--- config.mk ---
export PLATFORM = asap7
export DESIGN_NAME = lens_shading_corrector
export DESIGN_NICKNAME = d
export VERILOG_FILES = /design/src/rtl/lens_shading_corrector.sv
export SDC_FILE = /design/constraint.sdc
export NUM_CORES = 1
export LEC_CHECK = 0
export ABC_AREA = 1
export BUFFER_PORTS_ARGS = -buffer_cell BUFx4_ASAP7_75t_R
export CORE_MARGIN = 1.5
export CORE_UTILIZATION = 63
export CORNER = TC
export CTS_CLUSTER_DIAMETER = 50
export DETAILED_ROUTE_END_ITERATION = 6
export PLACE_DENSITY_LB_ADDON = 0.25
export SETUP_SLACK_MARGIN = 50.0
export SYNTH_ARGS = -nofsm -noshare
export SYNTH_HDL_FRONTEND = slang
export SYNTH_SLANG_ARGS = --single-unit
--- constraint.sdc ---
# times in ps, capacitances in fF
create_clock -name clk -period 920 [get_ports clk]
set_input_delay 92 -clock clk [delete_from_list [all_inputs] [get_ports clk]]
set_output_delay 92 -clock clk [all_outputs]
set_load 3 [all_outputs]
--- src/rtl/lens_shading_corrector.sv ---
// Radial lens-shading corrector: adds an offset proportional to the squared distance from the optical centre.
// Optional build macro LSC_ROUND_EN selects round-half-up of the offset instead of truncation.
module lens_shading_corrector #(
    parameter int DATA_W   = 8,
    parameter int H_ACTIVE = 32,
    parameter int V_ACTIVE = 32,
    parameter int CX       = 16,
    parameter int CY       = 16,
    parameter int COEF_W   = 8,
    parameter int SHIFT    = 8
) (
    input  logic              clk,
    input  logic              rst,
    input  logic              in_valid,
    input  logic [DATA_W-1:0] in_data,
    input  logic              en,
    input  logic [COEF_W-1:0] coef,
    output logic              out_valid,
    output logic [DATA_W-1:0] out_data,
    output logic              out_hsync,
    output logic              out_vsync
);

    localparam int XW   = (H_ACTIVE > 1) ? $clog2(H_ACTIVE) : 1;
    localparam int YW   = (V_ACTIVE > 1) ? $clog2(V_ACTIVE) : 1;
    localparam int DW   = ((XW > YW) ? XW : YW) + 1;
    localparam int SQW  = 2 * DW;
    localparam int R2W  = SQW + 1;
    localparam int PW   = R2W + COEF_W;
    localparam int SUMW = ((PW > DATA_W) ? PW : DATA_W) + 2;

    localparam logic [SUMW-1:0] MAX_PIX = SUMW'({DATA_W{1'b1}});
`ifdef LSC_ROUND_EN
    localparam logic [SUMW-1:0] ROUND_C = (SHIFT > 0) ? (SUMW'(1) << ((SHIFT > 0) ? SHIFT - 1 : 0)) : '0;
`endif

    logic [XW-1:0]     x;
    logic [YW-1:0]     y;
    logic [COEF_W-1:0] coef_q;
    logic              x_last;
    logic              y_last;
    logic              frame_first;
    logic [COEF_W-1:0] coef_eff;

    logic signed [DW-1:0]  dx;
    logic signed [DW-1:0]  dy;
    logic signed [SQW-1:0] dx_ext;
    logic signed [SQW-1:0] dy_ext;
    logic signed [SQW-1:0] dx_sq;
    logic signed [SQW-1:0] dy_sq;
    logic [R2W-1:0]        r2;

    logic              s1_valid;
    logic [DATA_W-1:0] s1_data;
    logic              s1_en;
    logic [R2W-1:0]    s1_r2;
    logic [COEF_W-1:0] s1_coef;
    logic              s1_hsync;
    logic              s1_vsync;

    logic [PW-1:0]     prod;
    logic [SUMW-1:0]   off_w;
    logic [SUMW-1:0]   sum_w;
    logic [DATA_W-1:0] sat_data;

    assign x_last      = (x == XW'(H_ACTIVE - 1));
    assign y_last      = (y == YW'(V_ACTIVE - 1));
    assign frame_first = (x == '0) && (y == '0);
    // The first pixel of a frame already sees the coefficient being loaded on this edge.
    assign coef_eff    = frame_first ? coef : coef_q;

    always_ff @(posedge clk) begin
        if (rst) begin
            x      <= '0;
            y      <= '0;
            coef_q <= '0;
        end else if (in_valid) begin
            if (frame_first) begin
                coef_q <= coef;
            end
            if (x_last) begin
                x <= '0;
                y <= y_last ? '0 : y + YW'(1);
            end else begin
                x <= x + XW'(1);
            end
        end
    end

    always_comb begin
        dx     = $signed(DW'(x)) - $signed(DW'(CX));
        dy     = $signed(DW'(y)) - $signed(DW'(CY));
        dx_ext = SQW'(dx);
        dy_ext = SQW'(dy);
        dx_sq  = dx_ext * dx_ext;
        dy_sq  = dy_ext * dy_ext;
        r2     = {1'b0, dx_sq} + {1'b0, dy_sq};
    end

    always_ff @(posedge clk) begin
        if (rst) begin
            s1_valid <= 1'b0;
            s1_data  <= '0;
            s1_en    <= 1'b0;
            s1_r2    <= '0;
            s1_coef  <= '0;
            s1_hsync <= 1'b0;
            s1_vsync <= 1'b0;
        end else begin
            s1_valid <= in_valid;
            if (in_valid) begin
                s1_data  <= in_data;
                s1_en    <= en;
                s1_r2    <= r2;
                s1_coef  <= coef_eff;
                s1_hsync <= x_last;
                s1_vsync <= x_last && y_last;
            end
        end
    end

    // The sum is wide enough that neither the offset nor the rounding add can wrap before saturation.
    always_comb begin
        prod = PW'(s1_r2) * PW'(s1_coef);
`ifdef LSC_ROUND_EN
        off_w = (SUMW'(prod) + ROUND_C) >> SHIFT;
`else
        off_w = SUMW'(prod) >> SHIFT;
`endif
        sum_w    = SUMW'(s1_data) + off_w;
        sat_data = (sum_w > MAX_PIX) ? {DATA_W{1'b1}} : sum_w[DATA_W-1:0];
    end

    always_ff @(posedge clk) begin
        if (rst) begin
            out_valid <= 1'b0;
            out_data  <= '0;
            out_hsync <= 1'b0;
            out_vsync <= 1'b0;
        end else begin
            out_valid <= s1_valid;
            out_hsync <= s1_valid && s1_hsync;
            out_vsync <= s1_valid && s1_vsync;
            if (s1_valid) begin
                out_data <= s1_en ? sat_data : s1_data;
            end
        end
    end

endmodule

* Word-level counts from Yosys, hierarchy flattened
Index checks and enable logic that the tools add are counted.
** Storage, ports and cells
- Bits in registers :: 54
- Logic and storage cells :: 38
** Cells by class
- Add/sub/neg operators :: 6
- Multiply operators :: 3
- $lt $le $gt $ge :: 1
- Eq/ne operators :: 2
- Multiplexer cells :: 5
- Reduce and logical (&&, ||, !) cells :: 8
** Operator list (number)
- $mul 6x6->12 :: 2
- $mux 8 :: 3
- $mul 13x8->21 :: 1
- $add 8x13->14 :: 1
- $gt 14x8->1 const B :: 1
- $add 12x12->13 :: 1
- $sub 5x5->6 const B :: 2
- $add 5x1->5 const B :: 2
- $eq 5x5->1 const B :: 2
- $logic_not 5->1 :: 2
- $mux 5 :: 2
- $logic_and 1x1->1 :: 4
- $reduce_and 2->1 :: 2

* Logic depth before layout (Yosys ltp)
Gate-level depths: netlist of run 1.
- Depth after elaboration :: 5
- Depth in mapped cells :: 27
- Depth with buffers taken out :: 26

* Worst setup path after synthesis of run 1
OpenSTA, ideal clock, no wires.
- Path type :: flip-flop to flip-flop
- Start point :: register s1_coef[2]
- End point :: register out_data[5]
- Arrival time :: 723.9 ps
- Path slack :: 175.5 ps
- Stages on the path, launching flop included :: 24
- Path buffers :: 1
- Clock period less this slack :: 744.5 ps
- Cell sequence :: DFFHQNx1 > BUFx2 > NOR2x1 > FAx1 > INVx1 > FAx1 > INVx1 > FAx1 > FAx1 > AND2x2 > NOR2x1 > AND3x1 > INVx1 > OAI21x1 > AOI21x1 > XOR2x2 > FAx1 > FAx1 > NOR3x1 > OAI21x1 > NOR2x1 > OAI21x1 > OAI21x1 > NAND2x1
** Between the ends
- Word-level cells in the longest chain between the ends :: 5
** Ends and longest elaborated chain
- start, declared :: line 57 : logic [COEF_W-1:0] s1_coef;
- start signal, assigned :: line 115 : s1_coef <= coef_eff;
- $mul 13x8->21 (*) :: line 124 : prod = PW'(s1_r2) * PW'(s1_coef);
- $add 8x13->14 (*) :: line 130 : sum_w = SUMW'(s1_data) + off_w;
- $gt 14x8->1 :: line 131 : sat_data = (sum_w > MAX_PIX) ? {DATA_W{1'b1}} : sum_w[DATA_W-1:0];
- $mux 8 (*) :: line 131
- $mux 8 (*) :: line 145 : out_data <= s1_en ? sat_data : s1_data;
- end signal, assigned :: line 145
- end, declared :: line 19 : output logic [DATA_W-1:0] out_data,
Every way passes the cells marked *; elsewhere a longest branch is shown, timed or not.
A chain may end at the register's enable or synchronous reset.

* Final worst setup path of run 1
- Start point :: register s1_coef[7]
- End point :: register out_data[7]
Same word-level chain as after synthesis.

==> results of run 1 <==
==> layout make-up <==
type	instances	area [sq um]	area share
well taps	90	2.62	0.0264
clock inverters	2	0.233	0.00235
tie cells	11	0.481	0.00485
inverters	167	7.35	0.0740
multi-input cells	593	69.9	0.704
repair buffers	30	3.06	0.0308
flip-flops and latches	51	14.9	0.150
clock buffers	6	0.714	0.00720
==> logic make-up after synthesis <==
kind of cell / Yosys count / synth area share
buf+inv: 203 / 0.110
simple gates: 289 / 0.285
flops: 51 / 0.156
other cells: 2 / 0.000917
fa+ha+maj: 70 / 0.147
xor+xnor: 59 / 0.0995
compound gates: 175 / 0.201
==> per-stage QoR <==
step                std cells   util  total power (uW)
global placement          942  0.660               216
CTS                       950  0.666               255
floorplan                 858      -               207
detailed placement        942  0.660               218
global route              950  0.666               264
finish                    950  0.666               255
==> worst max-delay path by stage <==
stage,start,endpoint,slack [ps],cells past startpoint
finish,s1_coef[7]$_SDFFE_PP0P_,out_data[7]$_SDFFE_PP0P_,109,23
CTS,s1_coef[7]$_SDFFE_PP0P_,out_data[2]$_SDFFE_PP0P_,104,23
floorplan,s1_coef[2]$_SDFFE_PP0P_,out_data[5]$_SDFFE_PP0P_,176,23
detailed placement,s1_coef[7]$_SDFFE_PP0P_,out_data[2]$_SDFFE_PP0P_,103,23
global placement,s1_coef[2]$_SDFFE_PP0P_,out_data[2]$_SDFFE_PP0P_,129,23
global route,s1_coef[2]$_SDFFE_PP0P_,out_data[7]$_SDFFE_PP0P_,69,23
==> flip-flops by register name (all words and copies together), names as in the netlist <==
signal and cells:
x 5, s1_r2 10, s1_hsync 1, y 5, s1_data 8, s1_en 1, s1_coef 8, out_data 8
s1_vsync 1, out_hsync 1, s1_valid 1, out_valid 1, out_vsync 1
==> power groups by stage <==
stage | Clock (uW) | Sequential (uW) | Combinational (uW)
finish | 39.8 | 82.1 | 133
global route | 42.0 | 82.6 | 140
CTS | 40.1 | 82.0 | 133
global placement | 0 | 84.5 | 131
floorplan | 0 | 75.1 | 132
detailed placement | 0 | 84.8 | 133
==> routing by layer <==
metal  up-vias  wire length, microns  global-route usage
M5           0                    43              0.0198
M2        3486                   565               0.186
M4          46                    93              0.0123
M1        2469                     -                   -
M3         263                   878               0.198
M6           0                     0                   0
M7           -                     0                   0
==> cells in the final DEF (no fill, tap or decap), types with 3 or more instances in the layout <==
| master | count |
|---|---|
| NAND2x1 | 60 |
| AND2x2 | 40 |
| AOI21x1 | 43 |
| NOR2x1 | 129 |
| DFFHQNx1 | 51 |
| NAND3x2 | 3 |
| FAx1 | 66 |
| AO21x1 | 33 |
| AND3x1 | 18 |
| NAND3x1 | 5 |
| MAJx2 | 4 |
| NOR3x1 | 4 |
| TIELOx1 | 6 |
| OA211x2 | 12 |
| AO22x1 | 3 |
| NAND2x2 | 4 |
| NOR2x2 | 5 |
| BUFx4 | 35 |
| INVx1 | 165 |
| TIEHIx1 | 5 |
| OR3x1 | 11 |
| OR2x2 | 5 |
| OAI21x1 | 38 |
| XOR2x2 | 43 |
| XNOR2x2 | 14 |
| OA21x2 | 39 |
==> cells in the mapped netlist (all sizes together) (8+ instances only) <==
library cell	instances
AND2	41
AND3	18
AO21	33
AOI21	43
BUF	36
DFFHQN	51
FA	66
INV	167
NAND2	64
NAND3	8
NOR2	134
OA21	39
OA211	12
OAI21	38
OR3	11
XNOR2	14
XOR2	45
==> results.sh, run 1 <==
export IMPL_outcome="complete, no violations"
export IMPL_cts_tree="built"
export IMPL_syn_inst=849
export IMPL_min_delay_worst_endpoint="s1_data[4]$_SDFFE_PP0P_"
export IMPL_skew_ps=5.28
export IMPL_n_fill_cell=787
export IMPL_final_max_slew_viol_count=0
export IMPL_yosysTopAreaCell="DFFHQNx1"
export IMPL_synth_flop_cell="DFFHQNx1"
export IMPL_place_ws_ps=103
export IMPL_synth_area_leaders="DFFHQNx1, FAx1, NOR2x1"
export IMPL_critPathArrivalTime_ps=872
export IMPL_critPathCaptureType="flip-flop"
export IMPL_setup_violations=0
export IMPL_clkSinkCount=51
export IMPL_post_cts_setup_buffer_count=0
export IMPL_path_class="reg2reg"
export IMPL_cp_common_cell="FAx1"
export IMPL_p_leak_uw=0.0875
export IMPL_synth_cell_types=42
export IMPL_timing_rr_start="s1_coef[7]$_SDFFE_PP0P_"
export IMPL_cts_root_buf="BUFx4"
export IMPL_num_vias=6264
export IMPL_dieArea_sq_um=234
export IMPL_route_final_wire_length_microns=1580
export IMPL_grt_util_all_layers=0.0869
export IMPL_fin_crit_sh=0.882
export IMPL_routabilityCongestion=0.557
export IMPL_power_switching_uw=111
export IMPL_cts_resized=0
export IMPL_nets=945
export IMPL_grt_overflow_total=0
export IMPL_cts_buffers=5
export IMPL_rsz0062_at_grt="false"
export IMPL_drt_iter0_markers=136
export IMPL_clkPwrFrac=0.156
export IMPL_whs_ps=53.6
export IMPL_ir_worst_vdd_mv=1.05
export IMPL_cp_num_buf_inv=3
export IMPL_p_int_uw=144
export IMPL_rr_endpoint="out_data[7]$_SDFFE_PP0P_"
export IMPL_io_buffer_count=30
export IMPL_max_clock_path_buffers=2
export IMPL_area_growth_pct=4.02
export IMPL_hp_class="in2reg"
export IMPL_postCtsHoldBufs=0
export IMPL_fmax_mhz=1230
export IMPL_postRouteAntennaNets=0
export IMPL_max_cap_viol_count=0
export IMPL_drive_above_1_share=0.244
export IMPL_cts_max_level=2
export IMPL_start_util=0.641
export IMPL_reg2reg_slack_ps=109
export IMPL_rr_worst_depth=23
export IMPL_combPwrFrac=0.522
export IMPL_whs_path_depth=2
export IMPL_timing_final_ws_setup_ps=109
export IMPL_drt_pass1_iter_count=4
export IMPL_syn_area_sq_um=95.4
export IMPL_via_per_inst=6.59
export IMPL_switching_share=0.436
export IMPL_final_area_sq_um=99.3
export IMPL_ys_seq_area_frac=0.156
export IMPL_grt_max_degree=31
export IMPL_cp_top_family="adder cells"
export IMPL_placed_cell_area_sq_um=98.3
export IMPL_slew_headroom=0.371
export IMPL_worstMarginPinSlew_ps=201
export IMPL_critical_path_required_ps=980
export IMPL_path_max_fanout=11
export IMPL_min_from="in_data[4]"
export IMPL_grt_pass1_vias=6189
export IMPL_yosys_warnings=1
export IMPL_cpPeakStageDelay_ps=104
export IMPL_rows=45
export IMPL_min_period_ps=811
export IMPL_top_level_ports=31
export IMPL_dp_final_hpwl_microns=1370
export IMPL_grt_pass1_wl_microns=2730
export IMPL_routedWlPerCell_microns=1.66
export IMPL_die_width_microns=15.3
export IMPL_route_detailed_drc=0
export IMPL_powerDensity_nw_per_um2=2570
export IMPL_seqPwrFrac=0.322
export IMPL_hold_viol=0
export IMPL_synth_seq_cells=51
export IMPL_die_y_microns=15.3
export IMPL_clk_pin_slew_ps=34
export IMPL_clock_latency_ps=63
export IMPL_syn_avg_cell_area_sq_um=0.112
export IMPL_setup_tns_ps=0
export IMPL_cp_cell_sequence="NOR2x1 -> FAx1 -> INVx1 -> FAx1 -> INVx1 -> FAx1 -> FAx1 -> AND2x2 -> NOR2x1 -> AND3x1 -> INVx1 -> OAI21x1 -> AOI21x1 -> XOR2x2 -> FAx1 -> FAx1 -> NOR3x1 -> OAI21x1 -> OAI21x1 -> AOI21x1 -> OAI21x1 -> OAI21x1 -> NAND2x1"
export IMPL_yosys_area_top_type_share=0.156
export IMPL_cp_slowest_cell="DFFHQNx1"
export IMPL_n_antenna_cell=0
export IMPL_synthArstFlopShare=0
export IMPL_coreArea_sq_um=149
export IMPL_startpoint_type="flip-flop"
Note: power is estimated with default switching activity, not from simulation.
==> run 2: changes to the inputs <==
CORE_ASPECT_RATIO = 0.9   (was default)
clock period = 860 ps   (was 920 ps; I/O delays follow)
==> run 2 against run 1 <==
Against the previous run:
- core utilization grew 2.7 points
- critical endpoint is now out_data[2]$_SDFFE_PP0P_
- global-route usage is essentially flat
- first-iteration DRC count grew 18%
- non-clock buffer count grew 31
- critical path depth grew 2
==> results.sh, run 2 (synthesis results as in run 1) <==
export IMPL_dieArea_sq_um=234
export IMPL_max_cap_viol_count=0
export IMPL_clkSinkCount=51
export IMPL_path_max_fanout=8
export IMPL_grt_max_degree=31
export IMPL_final_common_cell="INVx1"
export IMPL_routed_top_layer="M5"
export IMPL_coreArea_sq_um=147
export IMPL_layout_common_cells="INVx1, NOR2x1, FAx1, NAND2x1, DFFHQNx1"
export IMPL_cts_buffers=5
export IMPL_dr_wl_m4_microns=102
export IMPL_via_per_inst=6.61
export IMPL_hp_class="in2reg"
export IMPL_setup_violations=0
export IMPL_num_vias=6442
export IMPL_skew_ps=3.87
export IMPL_clk_pin_slew_ps=32
export IMPL_critPathCaptureType="flip-flop"
export IMPL_die_width_microns=16.0
export IMPL_cp_top_family="adder cells"
export IMPL_rsz0062_at_grt="false"
export IMPL_wl_m3_microns=895
export IMPL_postRouteAntennaNets=0
export IMPL_cp_slowest_cell="DFFHQNx1"
export IMPL_worstMarginPinSlew_ps=212
export IMPL_area_growth_pct=6.77
export IMPL_critPathArrivalTime_ps=827
export IMPL_fmax_mhz=1290
export IMPL_grt_util_all_layers=0.0865
export IMPL_final_max_slew_viol_count=0
export IMPL_whs_ps=49.7
export IMPL_cts_tree="built"
export IMPL_route_final_wire_length_microns=1610
export IMPL_hold_viol=0
export IMPL_p_leak_uw=0.0929
export IMPL_die_y_microns=14.7
export IMPL_routabilityCongestion=0.600
export IMPL_top_level_ports=31
export IMPL_grt_overflow_total=0
export IMPL_path_class="reg2reg"
export IMPL_regMostFlops="s1_r2"
export IMPL_largest_reg_flops=10
export IMPL_ir_worst_vdd_mv=1.15
export IMPL_routedWlPerCell_microns=1.65
export IMPL_critical_path_required_ps=911
export IMPL_cpPeakStageDelay_ps=67
export IMPL_drive_above_1_share=0.277
export IMPL_route_detailed_drc=0
export IMPL_start_util=0.649
export IMPL_cp_num_buf_inv=5
export IMPL_timing_rr_start="s1_r2[1]$_SDFFE_PP0P_"
export IMPL_rows=42
export IMPL_slew_headroom=0.337
export IMPL_dp_final_hpwl_microns=1360
export IMPL_outcome="complete, no violations"
export IMPL_cts_root_buf="BUFx4"
export IMPL_grt_pass1_vias=6384
export IMPL_drt_pass1_iter_count=4
export IMPL_powerDensity_nw_per_um2=2710
export IMPL_io_buffer_count=30
export IMPL_cp_startpoint="s1_r2[1]$_SDFFE_PP0P_"
export IMPL_cts_max_level=2
export IMPL_clock_latency_ps=61
export IMPL_min_period_ps=776
export IMPL_cp_common_cell="AOI21x1"
export IMPL_max_clock_path_buffers=2
export IMPL_setup_tns_ps=0
export IMPL_min_from="in_data[1]"
export IMPL_fin_crit_sh=0.903
export IMPL_startpoint_type="flip-flop"
export IMPL_grt_pass1_wl_microns=2770
export IMPL_nets=976
export IMPL_n_antenna_cell=0
export IMPL_wl_m2_microns=558
export IMPL_drt_iter0_markers=161
[run 2: changes by cell type in the layout (fill, tap and decap cells not counted), moves of 2 or more]
cell      before  now
BUFx3          0   30
DFFHQNx2       0    6
INVx6          2    0
DFFHQNx1      51   45
[run 2: per-stage QoR]
step | area [sq um] | power (uW) | utilization | cells | worst slack, ps
finish | 102 | 276 | 0.693 | 975 | 83.8
global placement | 98.9 | 232 | 0.673 | 945 | 80.7
detailed placement | 98.9 | 234 | 0.673 | 945 | 62.7
floorplan | 95.8 | 222 | - | 858 | 116
global route | 102 | 286 | 0.693 | 975 | 49.6
CTS | 99.8 | 273 | 0.679 | 953 | 61.6
[run 2: repair_timing]
item | in CTS | in global routing
endpoints found under the setup margin | 0 | 8
hold buffers | 0 | 0
setup buffers | 0 | 22
resized for setup | 0 | 6
[run 2: layer usage]
metal  track usage  vias up
M3           0.201      268
M2           0.178     3596
M7               0        -
M6               0        0
M5          0.0216        0
M4          0.0135       48
M1               -     2530
[run 2: final cells by class]
class,count,area (sq um)
Fill cell,767,45.1
Timing Repair Buffer,61,5.83
Multi-Input combinational cell,593,69.9
Sequential cell,51,15.0
Clock buffer,6,0.714
Tie cell,11,0.481
Inverter,167,7.35
Tap cell,84,2.45
Clock inverter,2,0.175
[run 2: final timing paths]
check | end | slack, ps | cells past startpoint
setup / recovery | out_data[2]$_SDFFE_PP0P_ | 84 | 25
hold / removal | s1_data[1]$_SDFFE_PP0P_ | 50 | 2
setup reg to reg | out_data[2]$_SDFFE_PP0P_ | 84 | 25
hold reg to reg | out_hsync$_SDFF_PP0_ | 61 | 2
[run 2: power by group]
group	switching [uW]	total, uW	internal, uW
Clock	24.9	41.6	16.7
Combinational	86.2	151	65.1
Sequential	7.95	83.3	75.3
Total	119	276	157
==> run 3: changes to the inputs <==
PLACE_DENSITY = 0.83   (was default)
PLACE_DENSITY_LB_ADDON = default   (was 0.25)
==> run 3 against run 2 <==
Against the previous run:
- highest routed layer unchanged
- global-route usage hardly changed
- largest power group unchanged
- clock skew is 0.25 ps higher
- register-to-register slack hardly changed
- core utilization is 0.88 points higher
- sequential power hardly changed
- non-clock buffer count is 5 higher
- final cell count is 0.51% higher
- critical path depth stayed put
- sequential share of layout area is 0.17 points lower
- sequential cell count stayed put
- routed wire length is 4.0% higher
==> results.sh, run 3 (synthesis results as in run 1) <==
export IMPL_outcome="complete, no violations"
export IMPL_min_from="in_data[4]"
export IMPL_path_max_fanout=8
export IMPL_route_detailed_drc=0
export IMPL_postCtsHoldBufs=0
export IMPL_die_width_microns=16.0
export IMPL_max_cap_viol_count=0
export IMPL_rsz0062_at_grt="false"
export IMPL_path_class="reg2reg"
export IMPL_grt_pass1_vias=6404
export IMPL_clkSinkCount=51
export IMPL_hold_viol=0
export IMPL_io_buffer_count=30
export IMPL_critPathCaptureType="flip-flop"
export IMPL_coreArea_sq_um=147
export IMPL_rr_endpoint="out_data[2]$_SDFFE_PP0P_"
export IMPL_drt_iter0_markers=124
export IMPL_n_antenna_cell=0
export IMPL_slew_headroom=0.365
export IMPL_fin_util=0.702
export IMPL_area_growth_pct=8.13
export IMPL_placed_cell_area_sq_um=98.9
export IMPL_postRouteAntennaNets=0
export IMPL_routabilityCongestion=0.595
export IMPL_final_area_sq_um=103
export IMPL_reg2reg_slack_ps=85
export IMPL_setup_tns_ps=0
export IMPL_drive_above_1_share=0.282
export IMPL_min_delay_worst_endpoint="s1_data[4]$_SDFFE_PP0P_"
export IMPL_dp_cells=945
export IMPL_hp_class="in2reg"
export IMPL_route_final_wire_length_microns=1670
export IMPL_regMostFlops="s1_r2"
export IMPL_min_period_ps=775
export IMPL_rows=42
export IMPL_layout_common_cells="INVx1, NOR2x1, FAx1, NAND2x1, DFFHQNx1"
export IMPL_cts_root_buf="BUFx4"
export IMPL_timing_final_ws_setup_ps=84.7
export IMPL_powerDensity_nw_per_um2=2910
export IMPL_grt_pass1_wl_microns=2790
export IMPL_grt_max_degree=31
export IMPL_rr_worst_depth=25
export IMPL_register_area_sq_um=15.0
export IMPL_fin_cells=980
export IMPL_cp_startpoint="s1_coef[3]$_SDFFE_PP0P_"
export IMPL_drt_pass1_iter_count=4
export IMPL_critical_path_required_ps=910
export IMPL_setup_violations=0
export IMPL_die_y_microns=14.7
export IMPL_critPathArrivalTime_ps=825
export IMPL_grt_overflow_total=0
export IMPL_start_util=0.649
export IMPL_cts_buffers=5
export IMPL_cts_tree="built"
export IMPL_multi_input_area_sq_um=69.9
export IMPL_cts_max_level=2
export IMPL_skew_ps=4.11
export IMPL_via_per_inst=6.78
export IMPL_worstMarginPinSlew_ps=203
export IMPL_nets=981
export IMPL_fin_crit_sh=0.902
export IMPL_grt_util_all_layers=0.0865
export IMPL_dieArea_sq_um=234
export IMPL_whs_path_depth=2
export IMPL_top_level_ports=31
export IMPL_startpoint_type="flip-flop"
export IMPL_max_clock_path_buffers=2
export IMPL_fmax_mhz=1290
export IMPL_ir_worst_vdd_mv=1.29
export IMPL_routedWlPerCell_microns=1.71
export IMPL_largest_reg_flops=10
export IMPL_final_common_cell="INVx1"
export IMPL_final_max_slew_viol_count=0
export IMPL_dp_final_hpwl_microns=1350
export IMPL_clk_pin_slew_ps=31
export IMPL_clock_latency_ps=61
export IMPL_n_fill_cell=696
export IMPL_timing_rr_start="s1_coef[3]$_SDFFE_PP0P_"
export IMPL_place_ws_ps=63.1
export IMPL_p_leak_uw=0.0951
export IMPL_num_vias=6644
## run 3: cell count changes in the layout (fill, tap and decap cells not counted), sizes merged
cell	delta
BUF	+7
INV	-2
## run 3: worst max path at each step
stage,slack (ps),endpoint,cells past startpoint
5_1_grt,44,out_data[2]$_SDFFE_PP0P_,25
4_1_cts,60,out_data[7]$_SDFFE_PP0P_,23
3_3_place_gp,82,out_data[2]$_SDFFE_PP0P_,23
6_report,85,out_data[2]$_SDFFE_PP0P_,25
2_1_floorplan,116,out_data[5]$_SDFFE_PP0P_,23
3_5_place_dp,63,out_data[5]$_SDFFE_PP0P_,22
## run 3: area by class of cell
type,count,area share
Clock buffer,8,0.0154
Inverter,167,0.0712
Multi-Input combinational cell,593,0.678
Sequential cell,51,0.145
Tap cell,84,0.0237
Tie cell,11,0.00466
Timing Repair Buffer,66,0.0622
## run 3: worst max-delay path, stage by stage, from the launching register on
cell      delay (ps)
DFFHQNx2          75
BUFx3             33
NOR2x1            19
FAx1              52
INVx1             21
FAx1              43
INVx1             20
FAx1              42
INVx1             21
FAx1              63
AND2x2            37
NOR2x1            18
AND2x2            24
AND4x1            40
INVx1             22
OAI21x1           28
AOI21x1           16
NAND2x1           25
NAND3x2           22
NAND2x1           21
AOI21x1           17
OAI21x1           17
AOI21x1           16
NAND3x2           34
OAI21x1           21
NAND2x2           12
## run 3: repair_timing
action,4_1_cts,5_1_grt
resized for setup,0,8
setup buffers,0,27
endpoints found under the setup margin,0,8
## run 3: report_power, final
group          total, uW  switching [uW]  leakage, uW  internal (uW)
Combinational        154            88.0       0.0810           66.1
Clock               63.1            24.6      0.00234           38.5
Sequential          83.0            7.53       0.0118           75.4
Total                300             120       0.0951            180
## run 3: per-stage QoR
stage | power (uW) | hold slack, ps
finish | 300 | 50.3
global route | 310 | 49.5
CTS | 296 | 51.0
detailed placement | 235 | 65.4
global placement | 232 | 64.2
floorplan | 222 | 62.4
## run 3: routing by layer
layer / global-route usage / up-vias / wire length, microns
M5: 0.0196 / 0 / 39
M2: 0.183 / 3765 / 582
M3: 0.196 / 301 / 936
M6: 0 / 0 / 0
M7: 0 / - / 0
M1: - / 2542 / -
M4: 0.0161 / 36 / 113
